==> config.mk <==
export PLATFORM = asap7
export DESIGN_NAME = mem_port_arbiter
export DESIGN_NICKNAME = d
export VERILOG_FILES = /design/src/rtl/mem_port_arbiter.sv
export SDC_FILE = /design/constraint.sdc
export NUM_CORES = 1
export LEC_CHECK = 0
export ABC_AREA = 0
export BUFFER_PORTS_ARGS = -buffer_cell BUFx2_ASAP7_75t_R
export CAP_MARGIN = 15
export CORE_ASPECT_RATIO = 1.4
export CORE_UTILIZATION = 25
export CORNER = TC
export CTS_CLUSTER_DIAMETER = 25
export DETAILED_ROUTE_END_ITERATION = 8
export PLACE_DENSITY = 0.71
export SYNTH_ARGS = -nofsm -noshare
export SYNTH_HDL_FRONTEND = slang
export SYNTH_SLANG_ARGS = --single-unit
==> constraint.sdc <==
# times in ps, capacitances in fF
create_clock -name clk_in -period 240 [get_ports clk_in]
set_input_delay 48 -clock clk_in [delete_from_list [all_inputs] [get_ports clk_in]]
set_output_delay 48 -clock clk_in [all_outputs]
set_load 1 [all_outputs]
==> src/rtl/mem_port_arbiter.sv <==
`default_nettype none
// ============================================================================
// Module   : mem_port_arbiter
// Purpose  : Shares one synchronous-SRAM memory port between two requesters
//            (port 0 = multicycle core, port 1 = DMA/debug loader).
//            Round-robin arbitration with an optional bounded burst lock;
//            one transaction in flight at a time.
// Ports    : clk_in, rst_in          - clock, synchronous active-high reset
//            mX_req/we/lock          - request, write select, keep-priority
//            mX_addr/mX_wdata        - byte address and write data
//            mX_gnt                  - pulse: access is on the memory port
//            mX_rvalid/mX_rdata      - pulse + read data (0 when not valid)
//            address/data_out        - memory address and write data
//            r_en_mem/w_en_mem       - memory read / write strobes
//            MemData                 - memory read data
// Revision : 1.0 - initial release
// ============================================================================
module mem_port_arbiter #(
  parameter int MEM_LAT  = 1,   // r_en_mem cycle to MemData valid, 1..4
  parameter int MAX_HOLD = 8    // max consecutive locked grants, 1..15
) (
  input  logic        clk_in,
  input  logic        rst_in,
  input  logic        m0_req,
  input  logic        m0_we,
  input  logic        m0_lock,
  input  logic [31:0] m0_addr,
  input  logic [31:0] m0_wdata,
  output logic        m0_gnt,
  output logic        m0_rvalid,
  output logic [31:0] m0_rdata,
  input  logic        m1_req,
  input  logic        m1_we,
  input  logic        m1_lock,
  input  logic [31:0] m1_addr,
  input  logic [31:0] m1_wdata,
  output logic        m1_gnt,
  output logic        m1_rvalid,
  output logic [31:0] m1_rdata,
  output logic [31:0] address,
  output logic [31:0] data_out,
  output logic        r_en_mem,
  output logic        w_en_mem,
  input  logic [31:0] MemData
);

  localparam int c_HOLD_W = $clog2(MAX_HOLD + 1);
  localparam int c_WAIT_W = (MEM_LAT > 1) ? $clog2(MEM_LAT) : 1;
  localparam logic [c_HOLD_W-1:0] c_HOLD_MAX  = c_HOLD_W'(MAX_HOLD);
  localparam logic [c_HOLD_W-1:0] c_HOLD_ONE  = c_HOLD_W'(1);
  localparam logic [c_WAIT_W-1:0] c_WAIT_LOAD = c_WAIT_W'(MEM_LAT - 1);

  typedef enum logic [1:0] {
    S_IDLE  = 2'd0,
    S_ISSUE = 2'd1,
    S_WAIT  = 2'd2
  } state_t;

  state_t              r_state;
  state_t              w_state_nxt;
  logic                r_sel;        // port owning the current transaction
  logic                r_last_gnt;   // most recent winner
  logic [c_HOLD_W-1:0] r_hold_cnt;   // consecutive grants to r_last_gnt
  logic [c_WAIT_W-1:0] r_wait_cnt;   // cycles left until MemData is valid

  logic                w_win_valid;
  logic                w_win;
  logic                w_last_req;
  logic                w_last_lock;
  logic                w_sel_we;

  // --------------------------------------------------------------------------
  // Winner selection. Only the last grantee's lock counts; a lock from the
  // other port is meaningless because that port already wins the tie.
  // --------------------------------------------------------------------------
  assign w_last_req  = r_last_gnt ? m1_req  : m0_req;
  assign w_last_lock = r_last_gnt ? m1_lock : m0_lock;

  always_comb begin
    w_win_valid = m0_req | m1_req;
    w_win       = 1'b0;
    if (w_last_req && w_last_lock && (r_hold_cnt < c_HOLD_MAX)) begin
      w_win = r_last_gnt;
    end else if (m0_req && m1_req) begin
      w_win = ~r_last_gnt;
    end else if (m1_req) begin
      w_win = 1'b1;
    end
  end

  assign w_sel_we = r_sel ? m1_we : m0_we;

  // --------------------------------------------------------------------------
  // State and arbitration registers
  // --------------------------------------------------------------------------
  always_ff @(posedge clk_in) begin
    if (rst_in) begin
      r_state    <= S_IDLE;
      r_sel      <= 1'b0;
      r_last_gnt <= 1'b1;            // port 0 wins the first contention
      r_hold_cnt <= '0;
      r_wait_cnt <= '0;
    end else begin
      r_state <= w_state_nxt;

      if ((r_state == S_IDLE) && w_win_valid) begin
        r_sel      <= w_win;
        r_last_gnt <= w_win;
        if (w_win == r_last_gnt) begin
          // Saturate so a long unopposed lock cannot wrap back to eligible.
          if (r_hold_cnt != c_HOLD_MAX) begin
            r_hold_cnt <= r_hold_cnt + 1'b1;
          end
        end else begin
          r_hold_cnt <= c_HOLD_ONE;
        end
      end

      if (r_state == S_ISSUE) begin
        r_wait_cnt <= c_WAIT_LOAD;
      end else if ((r_state == S_WAIT) && (r_wait_cnt != '0)) begin
        r_wait_cnt <= r_wait_cnt - 1'b1;
      end
    end
  end

  // --------------------------------------------------------------------------
  // Next state and outputs. Everything is zero outside ISSUE, except the
  // read-data pulse in the final WAIT cycle.
  // --------------------------------------------------------------------------
  always_comb begin
    w_state_nxt = r_state;
    address     = '0;
    data_out    = '0;
    r_en_mem    = 1'b0;
    w_en_mem    = 1'b0;
    m0_gnt      = 1'b0;
    m1_gnt      = 1'b0;
    m0_rvalid   = 1'b0;
    m1_rvalid   = 1'b0;
    m0_rdata    = '0;
    m1_rdata    = '0;

    case (r_state)
      S_IDLE: begin
        if (w_win_valid) begin
          w_state_nxt = S_ISSUE;
        end
      end

      S_ISSUE: begin
        // Issues unconditionally: a request dropped after selection still goes.
        address     = r_sel ? m1_addr  : m0_addr;
        data_out    = r_sel ? m1_wdata : m0_wdata;
        w_en_mem    = w_sel_we;
        r_en_mem    = ~w_sel_we;
        m0_gnt      = ~r_sel;
        m1_gnt      = r_sel;
        w_state_nxt = w_sel_we ? S_IDLE : S_WAIT;
      end

      S_WAIT: begin
        if (r_wait_cnt == '0) begin
          m0_rvalid   = ~r_sel;
          m1_rvalid   = r_sel;
          m0_rdata    = r_sel ? '0 : MemData;
          m1_rdata    = r_sel ? MemData : '0;
          w_state_nxt = S_IDLE;
        end
      end

      default: begin
        w_state_nxt = S_IDLE;
      end
    endcase
  end

endmodule
`default_nettype wire
==> flow_summary.json <==
{
  "critPathLaunchType": "flop",
  "yosys.area.top_type": "AO22x1",
  "fin_tns_setup_ps": -6942,
  "synth_comb_area_leader": "compound AO/OA/AOI/OAI gates",
  "dp_slack_ps": -13.7,
  "grt_pass1_vias": 3719,
  "antenna_cells": 0,
  "io-pin-count": 302,
  "grt_use_m4_pct": 6.28,
  "synth.avg_cell_area_um2": 0.108,
  "grt_max_degree": 21,
  "dp_hpwl_um": 1160,
  "synth_simple_gate_area_share_pct": 36.1,
  "synth_cells": 220,
  "r2r_slack_ps": 4,
  "layout_common_cells": "BUFx2, BUFx6f, AO22x1",
  "drc": 0,
  "setup_viol": 134,
  "p_per_area_nw_per_um2": 4760,
  "status": "complete, but fails checks",
  "fp-row-count": 42,
  "core-area_um2": 92.5,
  "grt_pass1_wl_um": 1990,
  "avgRoutedWirePerCell_um": 2.51,
  "r2r_start": "r_state[0]$_SDFFE_PP0P_",
  "holdPathStages": 2,
  "clockBufferDepth": 2,
  "yosys.area.top_type_share_pct": 35.5,
  "syn_to_final_growth_pct": 143,
  "root_buffer": "BUFx4",
  "hold_violations": 0,
  "routed_wl_um": 1540,
  "path_max_fanout": 11,
  "die-width_um": 10.2,
  "cts-htree-levels": 1,
  "layout.nets": 699,
  "r2r_cells": 7,
  "hold_end": "r_hold_cnt[2]$_SDFFE_PP0P_",
  "min_period_over_period_pct": 124,
  "dieArea_um2": 138,
  "max_freq_mhz": 3360,
  "synth-warning-count": 1,
  "synth_xor_area_share_pct": 0,
  "synth_compound_area_share_pct": 43.9,
  "synth.distinct_cells": 23,
  "instances_no_fill": 614,
  "clk_latency_ps": 47,
  "ys_seq_elements": 9,
  "io_buffer_count": 301,
  "timing.rr.end": "r_hold_cnt[3]$_SDFFE_PP0P_",
  "layout_commonest_cell": "BUFx2",
  "drt-pass1-iter-count": 2,
  "ir_drop_v": 0.00165,
  "hold_class": "input port to flop",
  "period_needed_ps": 297,
  "ys_top_cells_by_area": "AO22x1, AND2x2, DFFHQNx1, BUFx2, AO21x1",
  "total_power_uw": 274,
  "drtIter0Drc": 78,
  "worstMarginPinSlew_ps": 64.3,
  "crit_required_ps": 192,
  "die_h_um": 13.5,
  "grt_use_m3_pct": 22.1,
  "top_usage_layer": "M3",
  "grt_overflow": 0,
  "vias_per_cell": 6.34,
  "rsz0062_at_grt": "yes",
  "ys_seq_area_share_pct": 11.1,
  "path_clk_slew_ps": 14,
  "antenna_left": 0,
  "drive_gt1_share_pct": 78.3,
  "clkSinkCount": 9,
  "synth-adder-area-share_pct": 0,
  "max_cap_viol_count": 0,
  "grt_util_m2_pct": 22.1,
  "maxSlewViolCount": 0,
  "path_class": "flop to primary output",
  "via_count": 3893,
  "cts_buffers": 3,
  "relSlewSlack_pct": 79.9,
  "place_congestion": 0.611,
  "place_inst": 599,
  "cts_tree": "done",
  "setup_slack_ps": -57.5,
  "violations": "negative setup slack",
  "track_usage_pct": 11.5,
  "arrival_ps": 249,
  "min_from": "rst_in",
  "synth.cell_area_um2": 23.7,
  "endpoint_kind": "primary output",
  "p_leak_nw": 78.1,
  "syn_nets": 388,
  "start_util_pct": 25.6,
  "final.setup_skew_ps": 1.51
}
## per-layer routing
metal  wire, um  vias up
M1            -     1416
M2          460     1860
M3          667      425
M4          243      192
M5          167        0
M6            0        0
M7            0        -
## where the power goes
part,switching [mW],internal [mW]
sequential,0.00399,0.0484
clock,0.0158,0.0264
combinational,0.0707,0.108
total,0.0905,0.183
## layout make-up
cell class | instances | area, um^2
Tap cell | 84 | 2.45
Fill cell | 489 | 34.9
Inverter | 11 | 0.510
Timing Repair Buffer | 328 | 29.3
Sequential cell | 9 | 2.62
Clock buffer | 4 | 0.379
Multi-Input combinational cell | 178 | 22.3
## registers in the layout, indices dropped and copies added, names as in the netlist
| register | cells |
|---|---|
| r_sel | 1 |
| r_state | 2 |
| r_hold_cnt | 4 |
| r_last_gnt | 1 |
| r_wait_cnt | 1 |
## synth_stat cells, drive strengths merged
cell type,count
AND2,71
AO22,64
BUF,22
INV,11
AO21,9
DFFHQN,9
AND3,7
NAND2,5
AOI21,4
AND4,2
NOR2,2
OA21,2
OAI21,2
OR2,2
OR3,2
OR4,2
AOI211,1
NOR3,1
OA211,1
OR5,1
## worst max-delay path by stage
stage          slack [ps]            to  cells after the start               startpoint
3_3_place_gp          -10  m1_rdata[14]                      6  r_state[0]$_SDFFE_PP0P_
4_1_cts               -54  m0_rdata[21]                      6  r_state[1]$_SDFFE_PP0P_
5_1_grt               -65   address[23]                      5       r_sel$_SDFFE_PP0P_
3_5_place_dp          -14  m0_rdata[22]                      6  r_state[0]$_SDFFE_PP0P_
2_1_floorplan          -4  m0_rdata[10]                      5  r_state[1]$_SDFFE_PP0P_
6_report              -57   address[23]                      5       r_sel$_SDFFE_PP0P_
## metrics by stage
stage	util, %	hold slack [ps]	area, um^2
after floorplan	-	65.1	23.8
after global placement	52.0	67.1	48.1
after detailed placement	52.0	68.8	48.1
after CTS	58.2	22.3	53.8
after global routing	62.3	22.4	57.6
final	62.3	21.8	57.6
## worst max-delay path, stage by stage (launching register included)
cell,delay [ps]
DFFHQNx1,61
INVx2,19
AND3x2,41
BUFx3,30
AO22x1,28
BUFx2,22
## timing repair
action / CTS / global route
setup buffers: 1 / 0
gates resized for setup: 131 / 82
endpoints found under the setup margin: 134 / 136
gates cloned: 8 / 2
hold buffers: 0 / 0
pin swaps: 18 / 32
## kinds of logic (layout without fill, tap and decap cells)
group	after synthesis	in the layout
AND/OR/NAND/NOR	95	95
flip-flops	9	9
buffers and inverters	33	343
AO/OA/AOI/OAI	83	83
(Power assumes the default switching activity.)
